Note: the PDK is modified. The flow below ran on ASAP7 with modified .lib files, in which the cells' delays, pin capacitances and power were randomly rescaled. The results are therefore not those of the original ASAP7. The other PDK files (.lef, .gds, wire RC) are unchanged.

[config.mk]
export PLATFORM = asap7
export DESIGN_NAME = icache_refill_ctrl
export DESIGN_NICKNAME = d
export VERILOG_FILES = /design/src/rtl/icache_refill_ctrl.sv
export SDC_FILE = /design/constraint.sdc
export NUM_CORES = 2
export LEC_CHECK = 0
export BC_NLDM_LIB_FILES = /design/modified/asap7sc7p5t_AO_RVT_FF_nldm_211120.lib /design/modified/asap7sc7p5t_INVBUF_RVT_FF_nldm_220122.lib /design/modified/asap7sc7p5t_OA_RVT_FF_nldm_211120.lib /design/modified/asap7sc7p5t_SIMPLE_RVT_FF_nldm_211120.lib /design/modified/asap7sc7p5t_SEQ_RVT_FF_nldm_220123.lib
export BUFFER_PORTS_ARGS = -buffer_cell BUFx4_ASAP7_75t_R
export CAP_MARGIN = 20
export CORE_AREA = 1 1 76.2 76.4
export CORNER = BC
export DETAILED_ROUTE_END_ITERATION = 7
export DIE_AREA = 0 0 77.2 77.4
export GPL_ROUTABILITY_DRIVEN = 0
export PLACE_DENSITY = 0.58
export SLEW_MARGIN = 20
export SYNTH_ARGS = -nofsm -noshare
export SYNTH_HDL_FRONTEND = slang
export SYNTH_SLANG_ARGS = --single-unit
[constraint.sdc]
# times in ps, capacitances in fF
create_clock -name i_clk -period 770 [get_ports i_clk]
set_input_delay 38.5 -clock i_clk [delete_from_list [all_inputs] [get_ports i_clk]]
set_output_delay 38.5 -clock i_clk [all_outputs]
set_load 0.5 [all_outputs]
[src/rtl/icache_refill_ctrl.sv]
// Purpose  : direct-mapped read-only instruction cache with a line-refill FSM.
// Latency  : hit returns o_data combinationally; miss costs WORDS_PER_LINE+1 cycles plus memory gap cycles.
// Backpress: o_stall holds the fetch PC during a miss; memory paces the refill with i_mem_valid (gaps allowed).
//
// Ports:
//   i_clk, i_rst_n           clock, async active-low reset
//   i_req, i_addr, i_flush   fetch request, byte address, invalidate-all
//   o_data, o_ready, o_stall instruction word, hit indication, hold-PC
//   o_mem_req, o_mem_addr    refill request and line base address
//   i_mem_valid, i_mem_data  refill beats, ascending word order from word 0
module icache_refill_ctrl #(
   parameter int ADDR_WIDTH     = 32,
   parameter int DATA_WIDTH     = 32,
   parameter int NUM_LINES      = 16,
   parameter int WORDS_PER_LINE = 4
) (
   input  logic                  i_clk,
   input  logic                  i_rst_n,
   input  logic                  i_req,
   input  logic [ADDR_WIDTH-1:0] i_addr,
   input  logic                  i_flush,
   output logic [DATA_WIDTH-1:0] o_data,
   output logic                  o_ready,
   output logic                  o_stall,
   output logic                  o_mem_req,
   output logic [ADDR_WIDTH-1:0] o_mem_addr,
   input  logic                  i_mem_valid,
   input  logic [DATA_WIDTH-1:0] i_mem_data
);

   localparam int WSEL_W = $clog2(WORDS_PER_LINE);
   localparam int OFF    = WSEL_W + 2;
   localparam int IDX_W  = $clog2(NUM_LINES);
   localparam int TAG_W  = ADDR_WIDTH - OFF - IDX_W;

   typedef enum logic {
      S_IDLE,
      S_REFILL
   } state_t;

   state_t                state_q, state_d;
   logic [WSEL_W-1:0]     cnt_q, cnt_d;
   logic [ADDR_WIDTH-1:0] base_q, base_d;
   logic                  flush_pend_q, flush_pend_d;
   logic [NUM_LINES-1:0]  valid_q, valid_d;

   // Tag and data storage carry no reset; valid_q alone qualifies them.
   logic [TAG_W-1:0]      tag_q  [NUM_LINES];
   logic [DATA_WIDTH-1:0] data_q [NUM_LINES][WORDS_PER_LINE];

   logic [WSEL_W-1:0] req_word;
   logic [IDX_W-1:0]  req_idx;
   logic [TAG_W-1:0]  req_tag;
   logic [IDX_W-1:0]  fill_idx;
   logic [TAG_W-1:0]  fill_tag;
   logic              hit;
   logic              beat_we;
   logic              last_beat;
   logic [1:0]        unused_addr_bits;

   assign req_word         = i_addr[OFF-1:2];
   assign req_idx          = i_addr[OFF+IDX_W-1:OFF];
   assign req_tag          = i_addr[ADDR_WIDTH-1:OFF+IDX_W];
   assign fill_idx         = base_q[OFF+IDX_W-1:OFF];
   assign fill_tag         = base_q[ADDR_WIDTH-1:OFF+IDX_W];
   assign unused_addr_bits = i_addr[1:0];

   assign hit       = valid_q[req_idx] && (tag_q[req_idx] == req_tag);
   assign beat_we   = (state_q == S_REFILL) && i_mem_valid;
   assign last_beat = beat_we && (cnt_q == WSEL_W'(WORDS_PER_LINE - 1));

   always_comb begin
      state_d      = state_q;
      cnt_d        = cnt_q;
      base_d       = base_q;
      flush_pend_d = flush_pend_q;
      valid_d      = valid_q;
      o_ready      = 1'b0;
      o_stall      = 1'b0;
      o_mem_req    = 1'b0;
      o_mem_addr   = '0;
      o_data       = '0;

      case (state_q)
         S_IDLE: begin
            // A flush cycle never reports a hit: the line is about to vanish.
            o_ready = i_req && hit && !i_flush;
            o_stall = i_req && (!hit || i_flush);
            if (o_ready) begin
               o_data = data_q[req_idx][req_word];
            end
            if (i_flush) begin
               valid_d = '0;
            end else if (i_req && !hit) begin
               base_d  = {i_addr[ADDR_WIDTH-1:OFF], {OFF{1'b0}}};
               cnt_d   = '0;
               state_d = S_REFILL;
            end
         end

         S_REFILL: begin
            o_mem_req  = 1'b1;
            o_mem_addr = base_q;
            o_stall    = 1'b1;
            if (i_flush) begin
               flush_pend_d = 1'b1;
            end
            if (beat_we) begin
               cnt_d = cnt_q + WSEL_W'(1);
            end
            if (last_beat) begin
               // A flush seen at any point of the refill wipes everything,
               // including the line just installed.
               if (flush_pend_q || i_flush) begin
                  valid_d = '0;
               end else begin
                  valid_d[fill_idx] = 1'b1;
               end
               flush_pend_d = 1'b0;
               cnt_d        = '0;
               state_d      = S_IDLE;
            end
         end

         default: begin
            state_d = S_IDLE;
         end
      endcase
   end

   always_ff @(posedge i_clk or negedge i_rst_n) begin
      if (!i_rst_n) begin
         state_q      <= S_IDLE;
         cnt_q        <= '0;
         base_q       <= '0;
         flush_pend_q <= 1'b0;
         valid_q      <= '0;
      end else begin
         state_q      <= state_d;
         cnt_q        <= cnt_d;
         base_q       <= base_d;
         flush_pend_q <= flush_pend_d;
         valid_q      <= valid_d;
      end
   end

   always_ff @(posedge i_clk) begin
      if (beat_we) begin
         data_q[fill_idx][cnt_q] <= i_mem_data;
      end
      if (last_beat) begin
         tag_q[fill_idx] <= fill_tag;
      end
   end

endmodule

[asap7_excerpts/config.mk]
# Some lines of asap7/config.mk
# A value set with ?= is a default, which the design's own settings replace.
export DONT_USE_CELLS          = *x1p*_ASAP7* *xp*_ASAP7*
export DONT_USE_CELLS          += SDF* ICG*
export MIN_ROUTING_LAYER       ?= M2
export MIN_CLK_ROUTING_LAYER   ?= M4
export MAX_ROUTING_LAYER       ?= M7
[asap7_excerpts/tech.lef]
# Some lines of asap7/lef/asap7_tech_1x_201209.lef
LAYER M1
  TYPE ROUTING ;
  DIRECTION VERTICAL ;
  PITCH 0.036 ;
  WIDTH 0.018 ;
END M1
LAYER M2
  TYPE ROUTING ;
  DIRECTION HORIZONTAL ;
  WIDTH 0.018 ;
  PITCH 0.045 0.036 ;
END M2
LAYER M3
  TYPE ROUTING ;
  DIRECTION VERTICAL ;
  PITCH 0.036 ;
  WIDTH 0.018 ;
END M3
LAYER M4
  TYPE ROUTING ;
  DIRECTION HORIZONTAL ;
  PITCH 0.048 ;
  WIDTH 0.024 ;
END M4
LAYER M5
  TYPE ROUTING ;
  DIRECTION VERTICAL ;
  PITCH 0.048 ;
  WIDTH 0.024 ;
END M5
LAYER M6
  TYPE ROUTING ;
  DIRECTION HORIZONTAL ;
  PITCH 0.064 ;
  WIDTH 0.032 ;
END M6
LAYER M7
  TYPE ROUTING ;
  DIRECTION VERTICAL ;
  PITCH 0.064 ;
  WIDTH 0.032 ;
  TYPE ROUTING ;
  DIRECTION VERTICAL ;
END M7
# Some lines of asap7/lef/asap7sc7p5t_28_R_1x_220121a.lef
SITE asap7sc7p5t
  CLASS CORE ;
  SIZE 0.054 BY 0.270 ;
END asap7sc7p5t
[asap7_excerpts/setRC.tcl]
# Some lines of asap7/setRC.tcl
# Resistance in kohm and capacitance in fF, per um of wire. Final timing uses extracted values instead.
set_layer_rc -layer M2 -resistance 4.62311E-02 -capacitance 1.84542E-01
set_layer_rc -layer M3 -resistance 3.63251E-02 -capacitance 1.53955E-01
set_layer_rc -layer M4 -resistance 2.03083E-02 -capacitance 1.89434E-01
set_layer_rc -layer M5 -resistance 1.93005E-02 -capacitance 1.71593E-01
set_layer_rc -layer M6 -resistance 1.18619E-02 -capacitance 1.76146E-01
set_layer_rc -layer M7 -resistance 1.25311E-02 -capacitance 1.47030E-01
set_wire_rc -signal -resistance 3.23151E-02 -capacitance 1.73323E-01
set_wire_rc -clock -resistance 5.13971E-02 -capacitance 1.44549E-01
[asap7_excerpts/modified/cells.lib]
/* Modified .lib (not the original ASAP7 values) */
/* Excerpt of the modified library that the flow read. Cells: for some kinds of gate, the type with
   the most instances after synthesis. Some cells of the worst setup path after layout are included.
   Delay tables are given for some arcs of that path, cut to the rows and columns near its slews and
   loads. Where several tables fit an arc's edges, the slowest sets its delay; tables that set no
   delay on this path are left out. The other tables are samples, cut to their first index points.
   All files have the units and conditions of the first. Everything else is left out. */
/* /design/modified/asap7sc7p5t_AO_RVT_FF_nldm_211120.lib (modified) */
library (asap7sc7p5t_AO_RVT_FF_nldm_211120) {
  delay_model : table_lookup;
  capacitive_load_unit (1,ff);
  leakage_power_unit : "1pW";
  time_unit : "1ps";
  voltage_unit : "1V";
  nom_voltage : 0.77;
  lu_table_template (delay_template_7x7_x1) {
    variable_1 : input_net_transition;
    variable_2 : total_output_net_capacitance;
  }
  power_lut_template (power_template_7x7_x1) {
    variable_1 : input_transition_time;
    variable_2 : total_output_net_capacitance;
  }
  cell (AO21x1_ASAP7_75t_R) {
    area : 0.08748;
    leakage_power () {
      value : 125.483;
    }
    pin (Y) {
      direction : output;
      function : "(A1 * A2) + (B)";
      timing () {
        related_pin : "B";
        timing_sense : positive_unate;
        timing_type : combinational;
        when : "(!A1 * A2)";
        cell_fall (delay_template_7x7_x1) {
          index_1 ("20, 40, 80");
          index_2 ("0.72, 1.44, 2.88");
          values ( \
            "23.2823, 26.1065, 30.9756", \
            "27.4106, 30.3427, 35.3119", \
            "33.5757, 36.6482, 41.7828" \
          );
        }
      }
      internal_power () {
        related_pin : "B";
        when : "(!A1 * !A2)";
        rise_power (power_template_7x7_x1) {
          index_1 ("5, 10, 20");
          index_2 ("0.72, 1.44");
          values ( \
            "0.140756, 0.147378", \
            "0.133998, 0.139447", \
            "0.13004, 0.13498" \
          );
        }
      }
    }
    pin (A1) {
      direction : input;
      capacitance : 0.595208;
    }
    pin (A2) {
      direction : input;
      capacitance : 0.608806;
    }
    pin (B) {
      direction : input;
      capacitance : 0.609084;
    }
  }
  cell (AOI21x1_ASAP7_75t_R) {
    area : 0.11664;
    pin (Y) {
      direction : output;
      function : "(!A1 * !B) + (!A2 * !B)";
      timing () {
        related_pin : "B";
        timing_sense : negative_unate;
        timing_type : combinational;
        when : "(A1 * !A2)";
        cell_rise (delay_template_7x7_x1) {
          index_1 ("5, 10, 20");
          index_2 ("0.36, 0.72, 1.44");
          values ( \
            "8.42527, 9.69504, 12.122", \
            "10.304, 11.5771, 14.0321", \
            "12.9496, 14.6487, 17.734" \
          );
        }
      }
    }
    pin (A1) {
      direction : input;
      capacitance : 1.1902;
    }
    pin (A2) {
      direction : input;
      capacitance : 1.04618;
    }
    pin (B) {
      direction : input;
      capacitance : 1.19196;
    }
  }
}
/* /design/modified/asap7sc7p5t_INVBUF_RVT_FF_nldm_220122.lib (modified) */
library (asap7sc7p5t_INVBUF_RVT_FF_nldm_211120) {
  lu_table_template (delay_template_7x7_x1) {
    variable_1 : input_net_transition;
    variable_2 : total_output_net_capacitance;
  }
  cell (BUFx2_ASAP7_75t_R) {
    area : 0.0729;
    leakage_power () {
      value : 124.379;
    }
    pin (Y) {
      direction : output;
      function : "A";
    }
    pin (A) {
      direction : input;
      capacitance : 0.496256;
    }
  }
  cell (BUFx3_ASAP7_75t_R) {
    area : 0.08748;
    pin (Y) {
      direction : output;
      function : "A";
      timing () {
        related_pin : "A";
        timing_sense : positive_unate;
        timing_type : combinational;
        cell_fall (delay_template_7x7_x1) {
          index_1 ("40, 80");
          index_2 ("11.52, 23.04, 46.08");
          values ( \
            "42.6913, 55.2847, 79.9804", \
            "52.1877, 64.8781, 89.6304" \
          );
        }
      }
    }
    pin (A) {
      direction : input;
      capacitance : 0.596421;
    }
  }
  cell (INVx1_ASAP7_75t_R) {
    area : 0.04374;
    leakage_power () {
      value : 70.7772;
    }
    pin (Y) {
      direction : output;
      function : "!A";
      timing () {
        related_pin : "A";
        timing_sense : negative_unate;
        timing_type : combinational;
        cell_rise (delay_template_7x7_x1) {
          index_1 ("5, 10");
          index_2 ("0.72, 1.44");
          values ( \
            "5.76583, 7.9582", \
            "7.40664, 9.8251" \
          );
        }
      }
    }
    pin (A) {
      direction : input;
      capacitance : 0.567484;
    }
  }
}
/* /design/modified/asap7sc7p5t_OA_RVT_FF_nldm_211120.lib (modified) */
library (asap7sc7p5t_OA_RVT_FF_nldm_211120) {
  lu_table_template (delay_template_7x7_x1) {
    variable_1 : input_net_transition;
    variable_2 : total_output_net_capacitance;
  }
  cell (OA211x2_ASAP7_75t_R) {
    area : 0.11664;
    leakage_power () {
      value : 180.187;
    }
    pin (Y) {
      direction : output;
      function : "(A1 * B * C) + (A2 * B * C)";
      timing () {
        related_pin : "B";
        timing_sense : positive_unate;
        timing_type : combinational;
        when : "(A1 * !A2 * C)";
        cell_rise (delay_template_7x7_x1) {
          index_1 ("20, 40");
          index_2 ("1.44, 2.88");
          values ( \
            "23.834, 26.7935", \
            "27.2749, 30.2596" \
          );
        }
      }
    }
    pin (A1) {
      direction : input;
      capacitance : 0.449168;
    }
    pin (A2) {
      direction : input;
      capacitance : 0.473448;
    }
    pin (B) {
      direction : input;
      capacitance : 0.362724;
    }
    pin (C) {
      direction : input;
      capacitance : 0.371227;
    }
  }
}
/* /design/modified/asap7sc7p5t_SIMPLE_RVT_FF_nldm_211120.lib (modified) */
library (asap7sc7p5t_SIMPLE_RVT_FF_nldm_250407) {
  lu_table_template (delay_template_7x7) {
    variable_1 : input_net_transition;
    variable_2 : total_output_net_capacitance;
  }
  power_lut_template (power_template_7x7) {
    variable_1 : input_transition_time;
    variable_2 : total_output_net_capacitance;
  }
  cell (AND2x2_ASAP7_75t_R) {
    area : 0.08748;
    cell_leakage_power : 148.965;
    leakage_power () {
      value : 148.965;
    }
    pin (Y) {
      direction : output;
      function : "(A * B)";
      timing () {
        related_pin : "B";
        timing_sense : positive_unate;
        timing_type : combinational;
        cell_fall (delay_template_7x7) {
          index_1 ("80, 160, 320");
          index_2 ("1.44, 2.88");
          values ( \
            "52.2536, 56.6446", \
            "69.0319, 73.9707", \
            "93.7443, 99.217" \
          );
        }
      }
    }
    pin (A) {
      direction : input;
      capacitance : 0.469387;
    }
    pin (B) {
      direction : input;
      capacitance : 0.478919;
    }
  }
  cell (NAND2x1_ASAP7_75t_R) {
    area : 0.08748;
    cell_leakage_power : 91.2785;
    leakage_power () {
      value : 91.2785;
    }
    pin (Y) {
      direction : output;
      function : "(!A) + (!B)";
      timing () {
        related_pin : "A";
        timing_sense : negative_unate;
        timing_type : combinational;
        cell_rise (delay_template_7x7) {
          index_1 ("5, 10");
          index_2 ("0.72, 1.44");
          values ( \
            "9.38348, 11.8062", \
            "11.3667, 13.8039" \
          );
        }
      }
    }
    pin (A) {
      direction : input;
      capacitance : 0.798445;
    }
    pin (B) {
      direction : input;
      capacitance : 0.799607;
    }
  }
  cell (NOR2x1_ASAP7_75t_R) {
    area : 0.08748;
    cell_leakage_power : 73.8554;
    leakage_power () {
      value : 73.8554;
    }
    pin (Y) {
      direction : output;
      function : "(!A * !B)";
      timing () {
        related_pin : "A";
        timing_sense : negative_unate;
        timing_type : combinational;
        cell_rise (delay_template_7x7) {
          index_1 ("5, 10");
          index_2 ("0.72, 1.44, 2.88");
          values ( \
            "7.2763, 9.30214, 13.2644", \
            "8.58328, 10.6738, 14.6559" \
          );
        }
      }
      internal_power () {
        related_pin : "B";
        rise_power (power_template_7x7) {
          index_1 ("5, 10, 20");
          index_2 ("0.72, 1.44");
          values ( \
            "0.588605, 0.602207", \
            "0.573481, 0.584762", \
            "0.570809, 0.576532" \
          );
        }
      }
    }
    pin (A) {
      direction : input;
      capacitance : 1.11123;
    }
    pin (B) {
      direction : input;
      capacitance : 1.12627;
    }
  }
  cell (OR3x1_ASAP7_75t_R) {
    area : 0.08748;
    cell_leakage_power : 165.271;
    leakage_power () {
      value : 165.271;
    }
    pin (Y) {
      direction : output;
      function : "(A) + (B) + (C)";
      timing () {
        related_pin : "B";
        timing_sense : positive_unate;
        timing_type : combinational;
        cell_rise (delay_template_7x7) {
          index_1 ("10, 20");
          index_2 ("1.44, 2.88");
          values ( \
            "24.8124, 31.7375", \
            "28.6899, 35.6777" \
          );
        }
      }
    }
    pin (A) {
      direction : input;
      capacitance : 0.692917;
    }
    pin (B) {
      direction : input;
      capacitance : 0.649978;
    }
    pin (C) {
      direction : input;
      capacitance : 0.685044;
    }
  }
  cell (TIEHIx1_ASAP7_75t_R) {
    area : 0.04374;
    cell_leakage_power : 1.44429;
    leakage_power () {
      value : 1.44429;
    }
    pin (H) {
      direction : output;
      function : "1";
    }
  }
  cell (XNOR2x2_ASAP7_75t_R) {
    area : 0.16038;
    cell_leakage_power : 348.865;
    leakage_power () {
      value : 348.865;
    }
    pin (Y) {
      direction : output;
      function : "(A * B) + (!A * !B)";
      timing () {
        related_pin : "A";
        timing_sense : non_unate;
        timing_type : combinational;
        cell_rise (delay_template_7x7) {
          index_1 ("5, 10, 20");
          index_2 ("1.44, 2.88");
          values ( \
            "29.0294, 32.2038", \
            "30.647, 33.8289", \
            "33.4781, 36.6559" \
          );
        }
      }
    }
    pin (A) {
      direction : input;
      capacitance : 0.984838;
    }
    pin (B) {
      direction : input;
      capacitance : 0.923049;
    }
  }
}
/* /design/modified/asap7sc7p5t_SEQ_RVT_FF_nldm_220123.lib (modified) */
library (asap7sc7p5t_SEQ_RVT_FF_nldm_220123) {
  lu_table_template (delay_template_7x7) {
    variable_1 : input_net_transition;
    variable_2 : total_output_net_capacitance;
  }
  power_lut_template (passive_power_template_7x1) {
    variable_1 : input_transition_time;
  }
  cell (DFFHQNx1_ASAP7_75t_R) {
    area : 0.2916;
    leakage_power () {
      value : 280.298;
    }
    pin (QN) {
      direction : output;
      function : "IQN";
      timing () {
        related_pin : "CLK";
        timing_sense : non_unate;
        timing_type : rising_edge;
        cell_rise (delay_template_7x7) {
          index_1 ("5, 10");
          index_2 ("0.72, 1.44");
          values ( \
            "66.4972, 73.0598", \
            "69.5958, 76.08" \
          );
        }
      }
    }
    pin (CLK) {
      direction : input;
      capacitance : 0.381067;
      internal_power () {
        when : "(!D * !QN)";
        fall_power (passive_power_template_7x1) {
          index_1 ("5, 10, 20");
          values ( \
            "1.02921, 1.0209, 1.01351" \
          );
        }
      }
    }
    pin (D) {
      direction : input;
      capacitance : 0.453585;
    }
    ff (IQN,IQNN) {
      clocked_on : "CLK";
      next_state : "!D";
    }
  }
}
Results with the modified .lib:
# Use of the excerpt's cells after synthesis
[synth_cells_by_type] cell_type="AO21x1" count=3589 area_um2=313.966
[synth_cells_by_type] cell_type="DFFHQNx1" count=2432 area_um2=709.171
[synth_cells_by_type] cell_type="NOR2x1" count=1968 area_um2=172.161
[synth_cells_by_type] cell_type="BUFx2" count=1364 area_um2=99.436
[synth_cells_by_type] cell_type="AND2x2" count=1134 area_um2=99.202
[synth_cells_by_type] cell_type="NAND2x1" count=527 area_um2=46.102
[synth_cells_by_type] cell_type="OA211x2" count=497 area_um2=57.970
[synth_cells_by_type] cell_type="INVx1" count=335 area_um2=14.653
[synth_cells_by_type] cell_type="AOI21x1" count=327 area_um2=38.141
[synth_cells_by_type] cell_type="OR3x1" count=141 area_um2=12.335
[synth_cells_by_type] cell_type="BUFx3" count=19 area_um2=1.662
[synth_cells_by_type] cell_type="XNOR2x2" count=4 area_um2=0.642
[synth_cells_by_type] cell_type="TIEHIx1" count=1 area_um2=0.044
[synth_cells_by_type] cell_type="other types (34)" count=1046 area_um2=124.878
[synth_cells_by_type] cell_type="all cells" count=13384 area_um2=1690.361

# Worst setup path after layout, arc by arc
# Extracted parasitics: loads include the wires, and delays are computed at the effective capacitance, not at the whole load.
[layout_launch] path_kind="input to output" input_arrival_ps=38.5
[layout_path_arcs] cell_type="BUFx2" pins="A->Y" edges="fall->fall" wire_delay_in_ps=0.1 in_slew_ps=0.2 load_cap_fF=0.86 arc_delay_ps=15.1 t_out_ps=53.6
[layout_path_arcs] cell_type="BUFx2" pins="A->Y" edges="fall->fall" wire_delay_in_ps=0.1 in_slew_ps=7.6 load_cap_fF=1.45 arc_delay_ps=19.6 t_out_ps=73.3
[layout_path_arcs] cell_type="BUFx12" pins="A->Y" edges="fall->fall" wire_delay_in_ps=0.2 in_slew_ps=9.7 load_cap_fF=65.58 arc_delay_ps=33.7 t_out_ps=107.2
[layout_path_arcs] cell_type="BUFx3" pins="A->Y" edges="fall->fall" wire_delay_in_ps=7.5 in_slew_ps=56.9 load_cap_fF=21.19 arc_delay_ps=54.2 t_out_ps=168.9
[layout_path_arcs] cell_type="BUFx6f" pins="A->Y" edges="fall->fall" wire_delay_in_ps=6.4 in_slew_ps=61.8 load_cap_fF=54.11 arc_delay_ps=49.3 t_out_ps=224.6
[layout_path_arcs] cell_type="BUFx6f" pins="A->Y" edges="fall->fall" wire_delay_in_ps=37.6 in_slew_ps=135.5 load_cap_fF=65.21 arc_delay_ps=55.9 t_out_ps=318.0
[layout_path_arcs] cell_type="AND2x2" pins="B->Y" edges="fall->fall" wire_delay_in_ps=80.7 in_slew_ps=258.9 load_cap_fF=0.65 arc_delay_ps=81.4 t_out_ps=480.2
[layout_path_arcs] cell_type="AO21x1" pins="B->Y" edges="fall->fall" wire_delay_in_ps=0.0 in_slew_ps=20.6 load_cap_fF=0.67 arc_delay_ps=23.2 t_out_ps=503.4
[layout_path_arcs] cell_type="AO21x1" pins="A2->Y" edges="fall->fall" wire_delay_in_ps=0.0 in_slew_ps=12.8 load_cap_fF=1.30 arc_delay_ps=22.2 t_out_ps=525.6
[layout_path_arcs] cell_type="AOI21x1" pins="B->Y" edges="fall->rise" wire_delay_in_ps=0.1 in_slew_ps=15.4 load_cap_fF=0.73 arc_delay_ps=13.3 t_out_ps=539.0
[layout_path_arcs] cell_type="OR3x1" pins="C->Y" edges="rise->rise" wire_delay_in_ps=0.1 in_slew_ps=32.4 load_cap_fF=1.05 arc_delay_ps=31.2 t_out_ps=570.2
[layout_path_arcs] cell_type="OA211x2" pins="B->Y" edges="rise->rise" wire_delay_in_ps=0.1 in_slew_ps=21.0 load_cap_fF=1.45 arc_delay_ps=24.0 t_out_ps=594.3
[layout_path_arcs] cell_type="OR3x1" pins="B->Y" edges="rise->rise" wire_delay_in_ps=0.3 in_slew_ps=11.9 load_cap_fF=2.33 arc_delay_ps=29.6 t_out_ps=624.1
[layout_path_arcs] cell_type="AND3x1" pins="B->Y" edges="rise->rise" wire_delay_in_ps=0.7 in_slew_ps=31.0 load_cap_fF=1.81 arc_delay_ps=42.7 t_out_ps=667.5
[layout_path_arcs] cell_type="BUFx4" pins="A->Y" edges="rise->rise" wire_delay_in_ps=0.4 in_slew_ps=27.9 load_cap_fF=0.69 arc_delay_ps=31.2 t_out_ps=699.2
[layout_path_end] arrival_time_ps=699.2 t_required_ps=731.5 path_slack_ps=32.3

Results with the modified .lib:
==> reports/qor.csv <==
metric,value,unit
outcome,finished clean,
CP arrival,699,ps
Clock Pin Slew Worst Setup and Hold Paths,17,ps
ys flop type,DFFHQNx1,
number of H-tree levels,4,
largest net degree at the start of global routing,116,
Worst Hold Launch,i_mem_data[20],
P&R area growth vs syn,4.61,%
Avg WL per Cell,3.29,um
CTS tree,built,
Root Buffer,BUFx16f,
PortBufs,129,
Hold Path Depth,6,
fin nets,12996,
"Avg Cell Area, Syn",0.126,um^2
Slew @ Worst Pin,284,ps
endpoint class of the critical path,primary output,
DRT Wirelength,46100,um
Initial DRC Count,2630,
slew margin rel.,11.2,%
fillcell total,25011,
dpl cells,13373,
Max Clock Skew,14.7,ps
gr usage total,8.85,%
Final Max Tran Viols,0,
Clock Path Buffers,4,
fin crit share,95.8,%
critical path class,primary input to primary output,
DIE HEIGHT,77.4,um
"flops & latches, synth",2480,
drt via density,8.42,
TritonRoute pass-1 iters,4,
setup slack after layout,32.3,ps
Post-route DRC,0,
Synth Warn #,1,
total grt overflow,0,
placed inst area,0.00166,mm^2
Rows,278,
Final setup violation count,0,
Non-Filler Instances,14002,
FF-to-FF Start,base_q[5],
Leak,1880,nW
Ant. Diodes,0,
r2r endpoint,data_q[1][65],
Final min period,738,ps
Top Ports,136,
first-pass GRT wire length,65000,um
Hold WC Path Type,primary input to flop,
Worst path slowest cell,AND2x2,
Num Clock Sinks,2480,
peak supply drop,5.64,mV
Final Hold Fails,0,
Num CTS Buffers,135,
vias,117831,
PwrDens,14100,mW/mm^2
Core ar.,0.00564,mm^2
mapped cell area,0.00169,mm^2
Die ar.,0.00598,mm^2
setup TNS,0,ps
ratio of cells with drive above 1 in the final layout,23.6,%
fmax,1360,MHz
Final HPWL DP,25700,um
"commonest non-fill, non-tap cell in the layout",AO21x1,
Worst-Skew Late Latency,136,ps
reg2reg setup slack,176,ps
RSZ-0062 raised after global routing,no,
count of cell types in the netlist,47,
"commonest cells after routing, fill and taps aside","AO21x1 (3,589), DFFHQNx1 (2,432), NOR2x1 (1,968), AND2x2 (1,095), NAND2x1 (519)",
WP data required,732,ps
ys async rst share,1.94,%
Critical Path Fanout Max,86,
Synth Instances,13384,
Routed Antenna Nets,0,
Initial Util,30.0,%
Placement Setup Slack,74.6,ps
crit-path max cell delay,81,ps
number of global-route vias before repair,100606,
cells along the critical path,BUFx2 > BUFx2 > BUFx12 > BUFx3 > BUFx6f > BUFx6f > AND2x2 > AO21x1 > AO21x1 > AOI21x1 > OR3x1 > OA211x2 > OR3x1 > AND3x1 > BUFx4,
Final Cell Area,0.00177,mm^2
"Seq/Total Area, Yosys",43.0,%
MaxCap Viol Count,0,
element type at the critical path start,primary input,
Hold EP,data_q[5][52],
Chip Width,77.2,um
Worst R2R Path Depth,6,
-- worst max-delay path: cells and delay by family --
kind | cells | cell delay, ps
buffers and inverters | 7 | 259
AO/OA/AOI/OAI | 4 | 83
AND/OR/NAND/NOR | 4 | 185
-- logic make-up after synthesis --
| logic type | count (synthesis) | share of synthesized area [%] |
|---|---|---|
| xor+xnor | 5 | 0.0474 |
| other cells | 2 | 0.00518 |
| buf+inv | 1734 | 7.00 |
| simple gates | 4291 | 22.4 |
| flops | 2480 | 43.0 |
| compound gates | 4872 | 27.6 |
-- layer usage --
metal / wire length (um) / part of all wire (%) / vias to the layer above / track usage [%]
M7: 0 / 0 / - / 0
M3: 21100 / 46 / 6271 / 17.2
M5: 480 / 1.0 / 2 / 0.754
M4: 4760 / 10 / 345 / 2.26
M2: 19800 / 43 / 67515 / 22.8
M1: - / - / 43698 / -
M6: 0 / 0 / 0 / 0
-- final cells by class --
class	count	area [um^2]	share of cell area, %
clock inverter	30	3.34	0.189
tie	52	2.27	0.129
timing repair buffer	753	70.5	3.99
clock buffer	206	71.4	4.04
sequential	2480	727	41.1
tap	976	28.5	1.61
inverter	337	15.0	0.848
multi-input combinational	9168	850	48.1
-- cell usage after synthesis, types with 19 or more instances --
library cell	n	share of area, %
OR2x2	126	0.65
OA21x2	240	1.4
BUFx2	1364	5.9
OAI21x1	68	0.47
NAND3x1	19	0.18
BUFx3	19	0.098
AOI21x1	327	2.3
NOR2x1	1968	10
DFFASRHQNx1	48	1.1
DFFHQNx1	2432	42
AND3x1	342	1.8
OA211x2	497	3.4
INVx1	335	0.87
OR3x1	141	0.73
OAI22x1	41	0.35
NAND2x1	527	2.7
AOI211x1	31	0.32
AND2x2	1134	5.9
AO21x1	3589	19
-- timing repair --
action,CTS,global route
setup buffers,2,0
endpoints found under the setup margin,1,0
hold buffers,375,1
endpoints found under the hold margin,1728,1
-- worst max-delay path by stage --
stage	startpoint	end	slack, ps
2_1_floorplan	i_addr[5]	o_data[11]	294
3_3_place_gp	i_addr[5]	o_data[21]	71
3_5_place_dp	i_addr[5]	o_data[21]	75
4_1_cts	tag_q[6][2]	o_data[4]	21
5_1_grt	tag_q[6][2]	o_data[4]	19
6_report	i_addr[4]	o_data[18]	32
-- sequential cells by signal, indices dropped and copies added, names as in the netlist --
register      count
flush_pend_q      1
cnt_q             2
tag_q           384
valid_q          16
base_q           28
data_q         2048
state_q           1
-- stage by stage --
step / hold WS (ps) / utilization (%) / total power (W)
floorplan: 5.20 / - / 0.0194
global placement: 39.9 / 29.4 / 0.0200
detailed placement: 39.8 / 29.5 / 0.0201
CTS: 0.0782 / 31.3 / 0.0249
global route: 15.0 / 31.3 / 0.0255
finish: 22.4 / 31.3 / 0.0250
-- power breakdown --
group	internal [W]	total (W)	switching, W
Sequential	0.0122	0.0136	0.00144
Combinational	0.00413	0.00634	0.00221
Clock	0.00350	0.00500	0.00150
Power figures use the tool's default switching activity.
